[config.mk]
export PLATFORM = asap7
export DESIGN_NAME = dmem_access_unit_flat
export DESIGN_NICKNAME = d
export VERILOG_FILES = /design/src/rtl/dmem_access_unit_if.sv /design/src/rtl/dmem_access_unit.sv /design/src/flat_wrapper.sv
export SDC_FILE = /design/constraint.sdc
export NUM_CORES = 1
export LEC_CHECK = 0
export ABC_AREA = 1
export BUFFER_PORTS_ARGS = -buffer_cell BUFx2_ASAP7_75t_R
export CAP_MARGIN = 10
export CORE_MARGIN = 1
export CORE_UTILIZATION = 50
export CORNER = WC
export DETAILED_ROUTE_END_ITERATION = 6
export PLACE_DENSITY_LB_ADDON = 0.05
export SYNTH_ARGS = -nofsm -noshare
export SYNTH_HDL_FRONTEND = slang
export SYNTH_SLANG_ARGS = --single-unit
[constraint.sdc]
# times in ps, capacitances in fF
create_clock -name clk -period 713 [get_ports clk]
set_clock_uncertainty 15 [all_clocks]
set_input_delay 35.65 -clock clk [delete_from_list [all_inputs] [get_ports clk]]
set_output_delay 35.65 -clock clk [all_outputs]
set_load 1 [all_outputs]
[src/rtl/dmem_access_unit_if.sv]
// Request/response/memory bundle between the pipeline memory stage, the
// dmem_access_unit and Data_Memory.
interface dmem_access_unit_if #(
    parameter int ADDR_W = 32
);
    // Valid/ready: a request transfers on a rising edge where req_valid and
    // req_ready are both 1; the response side has no backpressure and
    // resp_valid is a single-cycle pulse.
    logic              req_valid;
    logic              req_ready;
    logic              req_write;
    logic [1:0]        req_size;
    logic              req_signed;
    logic [ADDR_W-1:0] req_addr;
    logic [31:0]       req_wdata;

    logic              resp_valid;
    logic [31:0]       resp_rdata;
    logic              resp_error;

    logic [ADDR_W-1:0] mem_address;
    logic              mem_write_enable;
    logic              mem_read_enable;
    logic [31:0]       mem_write_data;
    logic [31:0]       mem_read_data;

    modport master (
        output req_valid, req_write, req_size, req_signed, req_addr, req_wdata,
        output mem_read_data,
        input  req_ready, resp_valid, resp_rdata, resp_error,
        input  mem_address, mem_write_enable, mem_read_enable, mem_write_data
    );

    modport slave (
        input  req_valid, req_write, req_size, req_signed, req_addr, req_wdata,
        input  mem_read_data,
        output req_ready, resp_valid, resp_rdata, resp_error,
        output mem_address, mem_write_enable, mem_read_enable, mem_write_data
    );
endinterface

[src/rtl/dmem_access_unit.sv]
// Load/store initiator for Data_Memory: word indexing, alignment checks and
// read-latency absorption; byte/half access with RMW stores under DMEM_SUBWORD_EN.
module dmem_access_unit #(
    parameter int ADDR_W = 32
) (
    input  logic                 clk,
    input  logic                 rst,
    dmem_access_unit_if.slave    bus,
    output logic [2:0]           state_dbg
);

    typedef enum logic [2:0] {
        IDLE = 3'd0,
        RD   = 3'd1,
        RDW  = 3'd2,
        WR   = 3'd3,
        RSP  = 3'd4
    } state_t;

    state_t state;
    logic   accept;
    logic   bad;

`ifdef DMEM_SUBWORD_EN
    logic        r_write;
    logic [1:0]  r_size;
    logic        r_signed;
    logic [1:0]  r_off;
    logic [31:0] r_wdata;

    function automatic logic misaligned(input logic [1:0] sz, input logic [1:0] a);
        return (sz == 2'b11) || (sz == 2'b01 && a[0]) || (sz == 2'b10 && a != 2'b00);
    endfunction

    // Little-endian lane select followed by zero or sign extension.
    function automatic logic [31:0] extract(input logic [31:0] w, input logic [1:0] sz,
                                            input logic sgn, input logic [1:0] off);
        logic [7:0]  b;
        logic [15:0] h;
        logic [31:0] r;
        b = w[{off, 3'b000} +: 8];
        h = w[{off[1], 4'b0000} +: 16];
        case (sz)
            2'b00:   r = {{24{sgn & b[7]}}, b};
            2'b01:   r = {{16{sgn & h[15]}}, h};
            default: r = w;
        endcase
        return r;
    endfunction

    function automatic logic [31:0] merge(input logic [31:0] w, input logic [31:0] d,
                                          input logic [1:0] sz, input logic [1:0] off);
        logic [31:0] r;
        r = w;
        case (sz)
            2'b00:   r[{off, 3'b000} +: 8] = d[7:0];
            2'b01:   r[{off[1], 4'b0000} +: 16] = d[15:0];
            default: r = d;
        endcase
        return r;
    endfunction
`else
    function automatic logic misaligned(input logic [1:0] sz, input logic [1:0] a);
        return (sz != 2'b10) || (a != 2'b00);
    endfunction
`endif

    assign bus.req_ready = (state == IDLE) && !rst;
    assign accept        = bus.req_valid && bus.req_ready;
    assign bad           = misaligned(bus.req_size, bus.req_addr[1:0]);
    assign state_dbg     = state;

    always_ff @(posedge clk) begin
        if (rst) begin
            state                <= IDLE;
            bus.resp_valid       <= 1'b0;
            bus.resp_rdata       <= '0;
            bus.resp_error       <= 1'b0;
            bus.mem_address      <= '0;
            bus.mem_write_data   <= '0;
            bus.mem_write_enable <= 1'b0;
            bus.mem_read_enable  <= 1'b0;
`ifdef DMEM_SUBWORD_EN
            r_write  <= 1'b0;
            r_size   <= 2'b00;
            r_signed <= 1'b0;
            r_off    <= 2'b00;
            r_wdata  <= '0;
`endif
        end else begin
            case (state)
                IDLE: begin
                    if (accept) begin
`ifdef DMEM_SUBWORD_EN
                        r_write  <= bus.req_write;
                        r_size   <= bus.req_size;
                        r_signed <= bus.req_signed;
                        r_off    <= bus.req_addr[1:0];
                        r_wdata  <= bus.req_wdata;
`endif
                        if (bad) begin
                            bus.resp_valid <= 1'b1;
                            bus.resp_error <= 1'b1;
                            state          <= RSP;
                        end else begin
                            bus.mem_address <= bus.req_addr >> 2;
                            // Only full-word stores skip the read; sub-word stores read first to merge.
                            if (bus.req_write && bus.req_size == 2'b10) begin
                                bus.mem_write_data   <= bus.req_wdata;
                                bus.mem_write_enable <= 1'b1;
                                state                <= WR;
                            end else begin
                                bus.mem_read_enable <= 1'b1;
                                state               <= RD;
                            end
                        end
                    end
                end
                RD: begin
                    bus.mem_read_enable <= 1'b0;
                    state               <= RDW;
                end
                RDW: begin
`ifdef DMEM_SUBWORD_EN
                    if (r_write) begin
                        bus.mem_write_data   <= merge(bus.mem_read_data, r_wdata, r_size, r_off);
                        bus.mem_write_enable <= 1'b1;
                        state                <= WR;
                    end else begin
                        bus.resp_rdata <= extract(bus.mem_read_data, r_size, r_signed, r_off);
                        bus.resp_valid <= 1'b1;
                        state          <= RSP;
                    end
`else
                    bus.resp_rdata <= bus.mem_read_data;
                    bus.resp_valid <= 1'b1;
                    state          <= RSP;
`endif
                end
                WR: begin
                    bus.mem_write_enable <= 1'b0;
                    bus.resp_valid       <= 1'b1;
                    state                <= RSP;
                end
                RSP: begin
                    bus.resp_valid <= 1'b0;
                    bus.resp_rdata <= '0;
                    bus.resp_error <= 1'b0;
                    state          <= IDLE;
                end
                default: state <= IDLE;
            endcase
        end
    end

endmodule
[src/flat_wrapper.sv]
// flat-port wrapper written by rule: the top's interface ports become plain ports
module dmem_access_unit_flat 
#(
    parameter int ADDR_W = 32
)
  (clk, rst, state_dbg, bus_req_valid, bus_req_write, bus_req_size, bus_req_signed, bus_req_addr, bus_req_wdata, bus_mem_read_data, bus_req_ready, bus_resp_valid, bus_resp_rdata, bus_resp_error, bus_mem_address, bus_mem_write_enable, bus_mem_read_enable, bus_mem_write_data);
  dmem_access_unit_if #(.ADDR_W(ADDR_W)) bus_i ();
  input  logic clk;
  input  logic rst;
  output logic [2:0] state_dbg;
  input wire logic [$bits(bus_i.req_valid)-1:0] bus_req_valid;
  input wire logic [$bits(bus_i.req_write)-1:0] bus_req_write;
  input wire logic [$bits(bus_i.req_size)-1:0] bus_req_size;
  input wire logic [$bits(bus_i.req_signed)-1:0] bus_req_signed;
  input wire logic [$bits(bus_i.req_addr)-1:0] bus_req_addr;
  input wire logic [$bits(bus_i.req_wdata)-1:0] bus_req_wdata;
  input wire logic [$bits(bus_i.mem_read_data)-1:0] bus_mem_read_data;
  output wire logic [$bits(bus_i.req_ready)-1:0] bus_req_ready;
  output wire logic [$bits(bus_i.resp_valid)-1:0] bus_resp_valid;
  output wire logic [$bits(bus_i.resp_rdata)-1:0] bus_resp_rdata;
  output wire logic [$bits(bus_i.resp_error)-1:0] bus_resp_error;
  output wire logic [$bits(bus_i.mem_address)-1:0] bus_mem_address;
  output wire logic [$bits(bus_i.mem_write_enable)-1:0] bus_mem_write_enable;
  output wire logic [$bits(bus_i.mem_read_enable)-1:0] bus_mem_read_enable;
  output wire logic [$bits(bus_i.mem_write_data)-1:0] bus_mem_write_data;
  assign bus_i.req_valid = bus_req_valid;
  assign bus_i.req_write = bus_req_write;
  assign bus_i.req_size = bus_req_size;
  assign bus_i.req_signed = bus_req_signed;
  assign bus_i.req_addr = bus_req_addr;
  assign bus_i.req_wdata = bus_req_wdata;
  assign bus_i.mem_read_data = bus_mem_read_data;
  assign bus_req_ready = bus_i.req_ready;
  assign bus_resp_valid = bus_i.resp_valid;
  assign bus_resp_rdata = bus_i.resp_rdata;
  assign bus_resp_error = bus_i.resp_error;
  assign bus_mem_address = bus_i.mem_address;
  assign bus_mem_write_enable = bus_i.mem_write_enable;
  assign bus_mem_read_enable = bus_i.mem_read_enable;
  assign bus_mem_write_data = bus_i.mem_write_data;
  dmem_access_unit #(.ADDR_W(ADDR_W)) u_core (.clk(clk), .rst(rst), .bus(bus_i), .state_dbg(state_dbg));
endmodule
==> results.sh, run 1 <==
export IMPL_synth_distinct_cells=22
export IMPL_rr_startpoint="u_core.state_dbg[1]"
export IMPL_ys_ff_latch=101
export IMPL_h_tree_depth=3
export IMPL_vias=6069
export IMPL_timing_critical_path_from_type="register"
export IMPL_multi_input_area_um2=34.3
export IMPL_timing_critical_path_to_type="register"
export IMPL_numPortBuffers=203
export IMPL_route_antenna_remaining_nets=0
export IMPL_regToRegSetupSlack_ps=127
export IMPL_hpwlAfterDp_mm=1.13
export IMPL_tritoncts_clock_tree="done"
export IMPL_wl_m3_um=789
export IMPL_finalMaxSlewViolations=0
export IMPL_grt_overflow_total=0
export IMPL_number_of_violations_of_the_max_capacitance_limit=0
export IMPL_vdd_drop_max_uv=967
export IMPL_yosys_area_top_type="DFFHQNx1"
export IMPL_leakage_power_figure_nw=1350
export IMPL_layout_drive_gt1_share_pct=51.0
export IMPL_core_um2=142
export IMPL_first_iter_violations=120
export IMPL_initial_utilization_pct=50.8
export IMPL_die_height_um=14.0
export IMPL_ys_warnings_count=1
export IMPL_synth_cell_area_um2=72.0
export IMPL_clockPowerShare_pct=29.0
export IMPL_cp_endpoint="u_core.bus.mem_write_data[3]"
export IMPL_critical_path_max_stage_delay_ps=124
export IMPL_avgSynthCellArea_um2=0.125
export IMPL_post_synth_inst_count=575
export IMPL_core_rowCount=44
export IMPL_worstPathCellList="NAND3x2 > NOR3x2 > NAND2x2 > BUFx6f > OAI21x1 > NOR2x1"
export IMPL_worstReg2RegEnd="u_core.bus.mem_write_data[3]"
export IMPL_status="complete, no violations"
export IMPL_cp_required_ps=771
export IMPL_cts_sinks=101
export IMPL_synth_fa_ha_area_share_pct=0
export IMPL_synthMostInstantiatedCell="INVx1"
export IMPL_num_fill_cells=740
export IMPL_grt_use_total_pct=10.3
export IMPL_synth_comb_area_leader="simple AND/OR/NAND/NOR gates"
export IMPL_timing_slew_headroom_pct=16.1
export IMPL_die_area_um2=196
export IMPL_wire_per_inst_um=1.63
export IMPL_r2r_worst_path_cells=6
export IMPL_synthDominantCellAreaShare_pct=40.9
export IMPL_timing_hold_violations_final=0
export IMPL_layout_cell_area_non_filler_um2=101
export IMPL_m4WireLength_um=200
export IMPL_cts_root_buf="BUFx4"
export IMPL_internal_power_mw=0.184
export IMPL_path_delay_family="simple AND/OR/NAND/NOR gates"
export IMPL_regArea_um2=29.5
export IMPL_wl_m2_um=561
export IMPL_cts_buffer_depth=2
export IMPL_power_per_cell_area_nw_per_um2=2440
export IMPL_synth_top_cells_by_area="DFFHQNx1, OAI21x1, AND3x1"
export IMPL_insertion_delay_ps=95
export IMPL_critical_path_max_fanout=38
export IMPL_cp_num_buf_inv=1
export IMPL_grt_pass1_wl_mm=2.66
export IMPL_swShare_pct=24.8
export IMPL_basic_gate_share_of_the_synthesized_area_counting_and_or_nand_and_nor_cells_pct=26.4
export IMPL_power_combinational_fraction_pct=16.6
export IMPL_ys_flop_type="DFFHQNx1"
export IMPL_gp_congestion=0.569
export IMPL_clkSlewWorstSetupHoldPaths_ps=42
export IMPL_placedInstanceArea_um2=87.0
export IMPL_number_of_top_level_design_ports=207
export IMPL_unrepaired_setup_endpoints_after_global_routing="no"
export IMPL_launch_point_of_the_critical_path="u_core.state_dbg[1]"
export IMPL_cp_depth=6
export IMPL_wirelength_mm=1.66
export IMPL_tritoncts_num_buffers=9
export IMPL_ys_seq_area_share_pct=40.9
export IMPL_timing_critical_path_arrival_ps=644
export IMPL_via_count_of_the_first_global_routing_pass=6109
export IMPL_synth_commonest_cells="INVx1, DFFHQNx1, AND3x1"
export IMPL_async_reset_ff_share_pct=0
export IMPL_setup_worst_path_class="reg -> reg"
export IMPL_worst_slew_pin_slew_ps=269
export IMPL_antenna_diode_count=0
export IMPL_final_setup_viol_count=0
export IMPL_synth_xor_area_share_pct=0
export IMPL_post_route_period_util_pct=82.2
export IMPL_timing_fmax_mhz=1710
export IMPL_min_tclk_post_route_ps=586
export IMPL_final_layout_net_count=1024
export IMPL_detail_route_drc_violations=0
export IMPL_viasPerCell=5.99
export IMPL_slowest_stage="NAND2x2"
export IMPL_detailedRoute_firstPassIterationCount=4
export IMPL_setup_tns_final_ps=0
export IMPL_pwr_share_seq_pct=54.3
export IMPL_power_switching_mw=0.0610
export IMPL_grt_start_max_net_pins=47
export IMPL_area_delta_synth_final_pct=39.9
export IMPL_synthesized_area_fraction_occupied_by_ao_oa_aoi_and_oai_cells_pct=21.2
export IMPL_dieWidth_um=14.0
export IMPL_hold_path_class="in -> reg"
export IMPL_post_cts_setup_buffers=0
metrics by stage:
stage	power, mW	hold slack (ps)	std cells	util (%)	setup WS, ps
2_1_floorplan	0.157	31.4	576	-	324
3_3_place_gp	0.168	61.1	832	61.4	148
3_5_place_dp	0.168	61.7	832	61.4	136
4_1_cts	0.247	0.306	1007	70.7	130
5_1_grt	0.253	0.210	1014	71.1	107
6_report	0.246	4.77	1014	71.1	127
flip-flops by register name, summed over array words and instances, names as in the netlist:
signal                       cells
u_core.bus.mem_write_data       32
u_core.bus.resp_valid            1
u_core.bus.resp_rdata           32
u_core.bus.resp_error            1
u_core.bus.mem_read_enable       1
u_core.bus.mem_write_enable      1
u_core.state_dbg                 3
u_core.bus.mem_address          30
power by group through the flow:
stage / sequential (mW) / clock, mW / combinational, mW
2_1_floorplan: 0.139 / 0 / 0.0178
3_3_place_gp: 0.139 / 0 / 0.0288
3_5_place_dp: 0.139 / 0 / 0.0289
4_1_cts: 0.134 / 0.0727 / 0.0404
5_1_grt: 0.134 / 0.0763 / 0.0429
6_report: 0.134 / 0.0714 / 0.0409
worst min-delay path: cells and delay by family:
family	cells	cell delay (ps)
buf+inv	2	49
compound gates	1	34
simple gates	1	22
per-layer routing:
| metal | up-vias | share of wire (%) | global-route usage (%) |
|---|---|---|---|
| M2 | 3068 | 34 | 20.8 |
| M7 | - | 0 | 0 |
| M1 | 2501 | - | - |
| M5 | 0 | 6.3 | 4.35 |
| M6 | 0 | 0 | 0 |
| M3 | 378 | 48 | 20.2 |
| M4 | 122 | 12 | 4.90 |
logic make-up after synthesis:
group | Yosys count
simple gates | 184
compound gates | 135
other cells | 1
buf+inv | 154
flops | 101
layout make-up:
type / count / area share [%]
tie cells: 2 / 0.0868
well taps: 88 / 2.55
multi-input cells: 319 / 34.0
clock buffers: 16 / 1.64
flip-flops and latches: 101 / 29.3
repair buffers: 379 / 27.6
inverters: 109 / 4.81
timing repair:
item,CTS,global route
hold endpoints to repair,96,7
resized for setup,0,0
hold buffers,159,7
placed cells by master, fill, tap and decap left out, types with 2 or more instances in the layout:
cell type / count
INVx1: 106
DFFHQNx1: 100
OA21x2: 33
AND3x1: 67
BUFx2: 377
BUFx5: 2
AND2x2: 35
OAI21x1: 64
BUFx4f: 2
BUFx4: 9
AO21x1: 2
NOR2x1: 39
NAND3x1: 33
AOI21x1: 34
NAND2x1: 5
INVx2: 2
NAND2x2: 2
TIELOx1: 2
BUFx3: 3
worst min-delay path by stage:
stage,start,end,cells past startpoint
floorplan,bus_req_wdata[0],u_core.bus.mem_write_data[0],2
global placement,bus_req_wdata[29],u_core.bus.mem_write_data[29],3
detailed placement,bus_req_wdata[8],u_core.bus.mem_write_data[8],3
CTS,bus_mem_read_data[31],u_core.bus.resp_rdata[31],4
global route,bus_mem_read_data[31],u_core.bus.resp_rdata[31],4
finish,bus_mem_read_data[31],u_core.bus.resp_rdata[31],4
Note: power is estimated with default switching activity, not from simulation.
==> run 2: changes to the inputs <==
==> constraint.sdc (replaced) <==
# times in ps, capacitances in fF
create_clock -name clk -period 600 [get_ports clk]
set_clock_uncertainty 15 [all_clocks]
set_input_delay 30 -clock clk [delete_from_list [all_inputs] [get_ports clk]]
set_output_delay 30 -clock clk [all_outputs]
set_load 1 [all_outputs]
==> results.sh, run 2 (synthesized netlist as in run 1, its figures left out) <==
export IMPL_layout_cell_area_non_filler_um2=106
export IMPL_unrepaired_setup_endpoints_after_global_routing="no"
export IMPL_layout_cells_most_common="BUFx2"
export IMPL_grt_use_total_pct=10.9
export IMPL_detailedRoute_firstPassIterationCount=4
export IMPL_vias=6501
export IMPL_cts_sinks=101
export IMPL_number_of_violations_of_the_max_capacitance_limit=0
export IMPL_area_delta_synth_final_pct=47.5
export IMPL_launch_point_of_the_critical_path="u_core.state_dbg[2]"
export IMPL_setup_worst_path_class="reg -> reg"
export IMPL_timing_hold_violations_final=0
export IMPL_postCtsResizedCells=0
export IMPL_tritoncts_clock_tree="done"
export IMPL_min_tclk_post_route_ps=475
export IMPL_leakage_power_figure_nw=1420
export IMPL_power_per_cell_area_nw_per_um2=2940
export IMPL_numPortBuffers=203
export IMPL_worst_slack_ps=125
export IMPL_grt_overflow_total=0
export IMPL_cts_root_buf="BUFx4"
export IMPL_layout_cells_most_common_list="BUFx2, INVx1, DFFHQNx1"
export IMPL_first_iter_violations=137
export IMPL_viasPerCell=6.00
export IMPL_antenna_diode_count=0
export IMPL_core_um2=142
export IMPL_hpwlAfterDp_mm=1.11
export IMPL_place_ws_ps=138
export IMPL_dieWidth_um=14.0
export IMPL_insertion_delay_ps=98
export IMPL_timing_slew_headroom_pct=19.5
export IMPL_biggestRegsByFlops="u_core.bus.mem_write_data: 32 flops, u_core.bus.resp_rdata: 32 flops, u_core.bus.mem_address: 30 flops"
export IMPL_timing_critical_path_to_type="register"
export IMPL_placedInstanceArea_um2=87.3
export IMPL_core_rowCount=44
export IMPL_die_height_um=14.0
export IMPL_critical_path_max_fanout=42
export IMPL_cp_required_ps=660
export IMPL_min_from="bus_req_addr[6]"
export IMPL_die_area_um2=196
export IMPL_setup_tns_final_ps=0
export IMPL_worst_slew_pin_slew_ps=258
export IMPL_vdd_drop_max_uv=1180
export IMPL_initial_utilization_pct=50.8
export IMPL_tritoncts_num_buffers=9
export IMPL_post_route_util_pct=74.9
export IMPL_number_of_top_level_design_ports=207
export IMPL_post_route_period_util_pct=79.2
export IMPL_final_layout_net_count=1093
export IMPL_number_of_instances_on_the_worst_hold_path=5
export IMPL_final_setup_viol_count=0
export IMPL_h_tree_depth=3
export IMPL_clkSlewWorstSetupHoldPaths_ps=46
export IMPL_cts_buffer_depth=2
export IMPL_hold_path_class="in -> reg"
export IMPL_r2r_worst_path_cells=7
export IMPL_finalMaxSlewViolations=0
export IMPL_wire_per_inst_um=1.67
export IMPL_via_count_of_the_first_global_routing_pass=6298
export IMPL_timing_fmax_mhz=2100
export IMPL_wirelength_mm=1.81
export IMPL_grt_pass1_wl_mm=2.78
export IMPL_layout_drive_gt1_share_pct=54.4
export IMPL_timing_critical_path_arrival_ps=535
export IMPL_status="complete, no violations"
export IMPL_timing_critical_path_from_type="register"
export IMPL_detail_route_drc_violations=0
export IMPL_rr_startpoint="u_core.state_dbg[2]"
export IMPL_gp_congestion=0.566
export IMPL_route_antenna_remaining_nets=0
export IMPL_grt_start_max_net_pins=47
run 2: path summary, 6_finish.rpt:
path                                  endpoint  slack [ps]
setup / recovery  u_core.bus.mem_write_data[4]         125
hold reg to reg    u_core.bus.mem_write_enable          63
hold / removal       u_core.bus.mem_address[4]           5
setup reg to reg  u_core.bus.mem_write_data[4]         125
run 2: power by group:
| group | switching, mW | internal (mW) | leakage (nW) | total, mW |
|---|---|---|---|---|
| combinational | 0.0252 | 0.0290 | 1130 | 0.0554 |
| sequential | 0.000804 | 0.158 | 255 | 0.159 |
| clock | 0.0511 | 0.0472 | 35.7 | 0.0984 |
run 2: final cells by class:
cell class                      count  area, µm²
Fill cell                         713       35.6
Multi-Input combinational cell    319       34.3
Tie cell                            2     0.0875
Timing Repair Buffer              448       32.9
Sequential cell                   101       29.5
Inverter                          109       4.84
Tap cell                           88       2.57
Clock buffer                       15       1.92
Clock inverter                      1     0.0729
run 2: worst max-delay path, cell delays in order (launching register included):
cell and delay (ps):
DFFHQNx1 129, NAND3x2 57, NOR3x2 35, NAND2x2 49
BUFx6f 73, OAI21x1 27, BUFx2 42, NOR2x1 16
run 2: timing repair:
item / CTS / global route
setup buffers: 0 / 0
endpoints found under the hold margin: 96 / 35
hold buffers: 171 / 61
run 2: metal layers:
| metal | routed length, µm | global-route usage, % | share of wire (%) | vias up |
|---|---|---|---|---|
| M2 | 618 | 22.3 | 34 | 3313 |
| M7 | 0 | 0 | 0 | - |
| M4 | 194 | 4.51 | 11 | 126 |
| M3 | 879 | 21.4 | 49 | 423 |
| M1 | - | - | - | 2639 |
| M6 | 0 | 0 | 0 | 0 |
| M5 | 115 | 5.01 | 6.4 | 0 |
run 2: per-stage QoR:
step / cells / hold WS (ps) / total power, mW
floorplan: 576 / 25.8 / 0.187
global placement: 835 / 55.3 / 0.200
detailed placement: 835 / 56.0 / 0.200
CTS: 1022 / -32.1 / 0.307
global route: 1083 / 0.336 / 0.321
finish: 1083 / 4.88 / 0.312
==> run 3: changes to the inputs <==
==> constraint.sdc (replaced) <==
# times in ps, capacitances in fF
create_clock -name clk -period 470 [get_ports clk]
set_clock_uncertainty 15 [all_clocks]
set_input_delay 23.5 -clock clk [delete_from_list [all_inputs] [get_ports clk]]
set_output_delay 23.5 -clock clk [all_outputs]
set_load 1 [all_outputs]
==> results.sh, run 3 (synthesized netlist as in run 1, its figures left out) <==
export IMPL_core_um2=142
export IMPL_initial_utilization_pct=50.8
export IMPL_place_inst=841
export IMPL_clkSlewWorstSetupHoldPaths_ps=42
export IMPL_cp_required_ps=550
export IMPL_wl_m3_um=903
export IMPL_leakage_power_figure_nw=1490
export IMPL_cts_buffer_depth=2
export IMPL_timing_hold_violations_final=0
export IMPL_number_of_top_level_design_ports=207
export IMPL_layout_cells_most_common="BUFx2"
export IMPL_antenna_diode_count=0
export IMPL_layout_cells_most_common_list="BUFx2, INVx1, DFFHQNx1"
export IMPL_detailedRoute_firstPassIterationCount=3
export IMPL_cts_sinks=101
export IMPL_biggestRegsByFlops="u_core.bus.mem_write_data: 32 flops, u_core.bus.resp_rdata: 32 flops, u_core.bus.mem_address: 30 flops"
export IMPL_tritoncts_num_buffers=9
export IMPL_vdd_drop_max_uv=1770
export IMPL_placedInstanceArea_um2=87.9
export IMPL_worst_slack_ps=19.0
export IMPL_timing_critical_path_arrival_ps=531
export IMPL_route_antenna_remaining_nets=0
export IMPL_wire_per_inst_um=1.61
export IMPL_h_tree_depth=3
export IMPL_report_power_total_mw=0.390
export IMPL_layout_cell_area_non_filler_um2=109
export IMPL_m4WireLength_um=192
export IMPL_setup_tns_final_ps=0
export IMPL_grt_use_total_pct=10.7
export IMPL_tritoncts_clock_tree="done"
export IMPL_place_ws_ps=49.2
export IMPL_min_tclk_post_route_ps=451
export IMPL_via_count_of_the_first_global_routing_pass=6206
export IMPL_die_height_um=14.0
export IMPL_layout_drive_gt1_share_pct=56.2
export IMPL_die_area_um2=196
export IMPL_final_layout_net_count=1133
export IMPL_core_rowCount=44
export IMPL_timing_fmax_mhz=2220
export IMPL_timing_slew_headroom_pct=22.9
export IMPL_vias=6621
export IMPL_critical_path_max_fanout=21
export IMPL_setup_worst_path_class="reg -> reg"
export IMPL_gp_congestion=0.573
export IMPL_viasPerCell=5.91
export IMPL_hold_path_class="in -> reg"
export IMPL_grt_overflow_total=0
export IMPL_timing_critical_path_to_type="register"
export IMPL_final_cells=1121
export IMPL_finalMaxSlewViolations=0
export IMPL_unrepaired_setup_endpoints_after_global_routing="no"
export IMPL_area_delta_synth_final_pct=51.5
export IMPL_status="complete, no violations"
export IMPL_insertion_delay_ps=94
export IMPL_cts_root_buf="BUFx4"
export IMPL_hpwlAfterDp_mm=1.14
export IMPL_power_per_cell_area_nw_per_um2=3580
export IMPL_wirelength_mm=1.81
export IMPL_post_route_period_util_pct=96.0
export IMPL_numPortBuffers=203
export IMPL_number_of_violations_of_the_max_capacitance_limit=0
export IMPL_wl_m2_um=615
export IMPL_grt_pass1_wl_mm=2.74
export IMPL_grt_start_max_net_pins=52
export IMPL_timing_critical_path_from_type="register"
export IMPL_final_setup_viol_count=0
export IMPL_dieWidth_um=14.0
export IMPL_detail_route_drc_violations=0
export IMPL_first_iter_violations=89
export IMPL_worst_slew_pin_slew_ps=247
[run 3: changes by cell type in the layout (fill, tap and decap cells not counted), sizes merged]
cell  change
BUF      +39
INV       -1
[run 3: cell type report]
| cell class | count | area [µm²] |
|---|---|---|
| clock buffer | 14 | 1.78 |
| timing repair buffer | 488 | 36.0 |
| inverter | 109 | 4.84 |
| fill | 673 | 32.7 |
| tap | 88 | 2.57 |
| sequential | 101 | 29.5 |
| multi-input combinational | 319 | 34.3 |
| tie | 2 | 0.0875 |
[run 3: worst max-delay path, cell delays in order (launching register included)]
cell,delay [ps]
DFFHQNx2,125
NAND3x2,58
NOR3x2,38
BUFx4f,66
NAND3x1,40
BUFx2,43
AOI21x1,13
BUFx2,39
[run 3: layer usage]
| layer | vias to the layer above | share of wire (%) | GRT usage [%] |
|---|---|---|---|
| M3 | 423 | 50 | 21.8 |
| M4 | 118 | 11 | 5.43 |
| M1 | 2717 | - | - |
| M5 | 0 | 5.3 | 3.93 |
| M2 | 3363 | 34 | 21.1 |
| M6 | 0 | 0 | 0 |
| M7 | - | 0 | 0 |
[run 3: where the power goes]
| part | total [mW] | switching [mW] | internal (mW) |
|---|---|---|---|
| Clock | 0.117 | 0.0613 | 0.0555 |
| Sequential | 0.203 | 0.00103 | 0.201 |
| Combinational | 0.0705 | 0.0324 | 0.0370 |
[run 3: worst paths after layout]
check                                   from                            end  slack [ps]  cells past startpoint
setup / recovery         u_core.state_dbg[1]     u_core.bus.mem_address[12]          19                      7
hold / removal             bus_req_wdata[29]  u_core.bus.mem_write_data[29]          16                      6
setup reg to reg         u_core.state_dbg[1]     u_core.bus.mem_address[12]          19                      7
hold reg to reg   u_core.bus.mem_read_enable     u_core.bus.mem_read_enable          63                      1
[run 3: repair_timing]
item	CTS	global route
setup buffers	0	0
resized for setup	0	4
endpoints found under the hold margin	99	43
hold buffers	174	92
endpoints found under the setup margin	0	6
[run 3: stage by stage]
step	hold WS, ps	util [%]
detailed placement	49.3	62.0
finish	15.8	76.9
global route	10.8	76.9
floorplan	19.3	-
global placement	48.2	62.0
CTS	-54.7	72.2
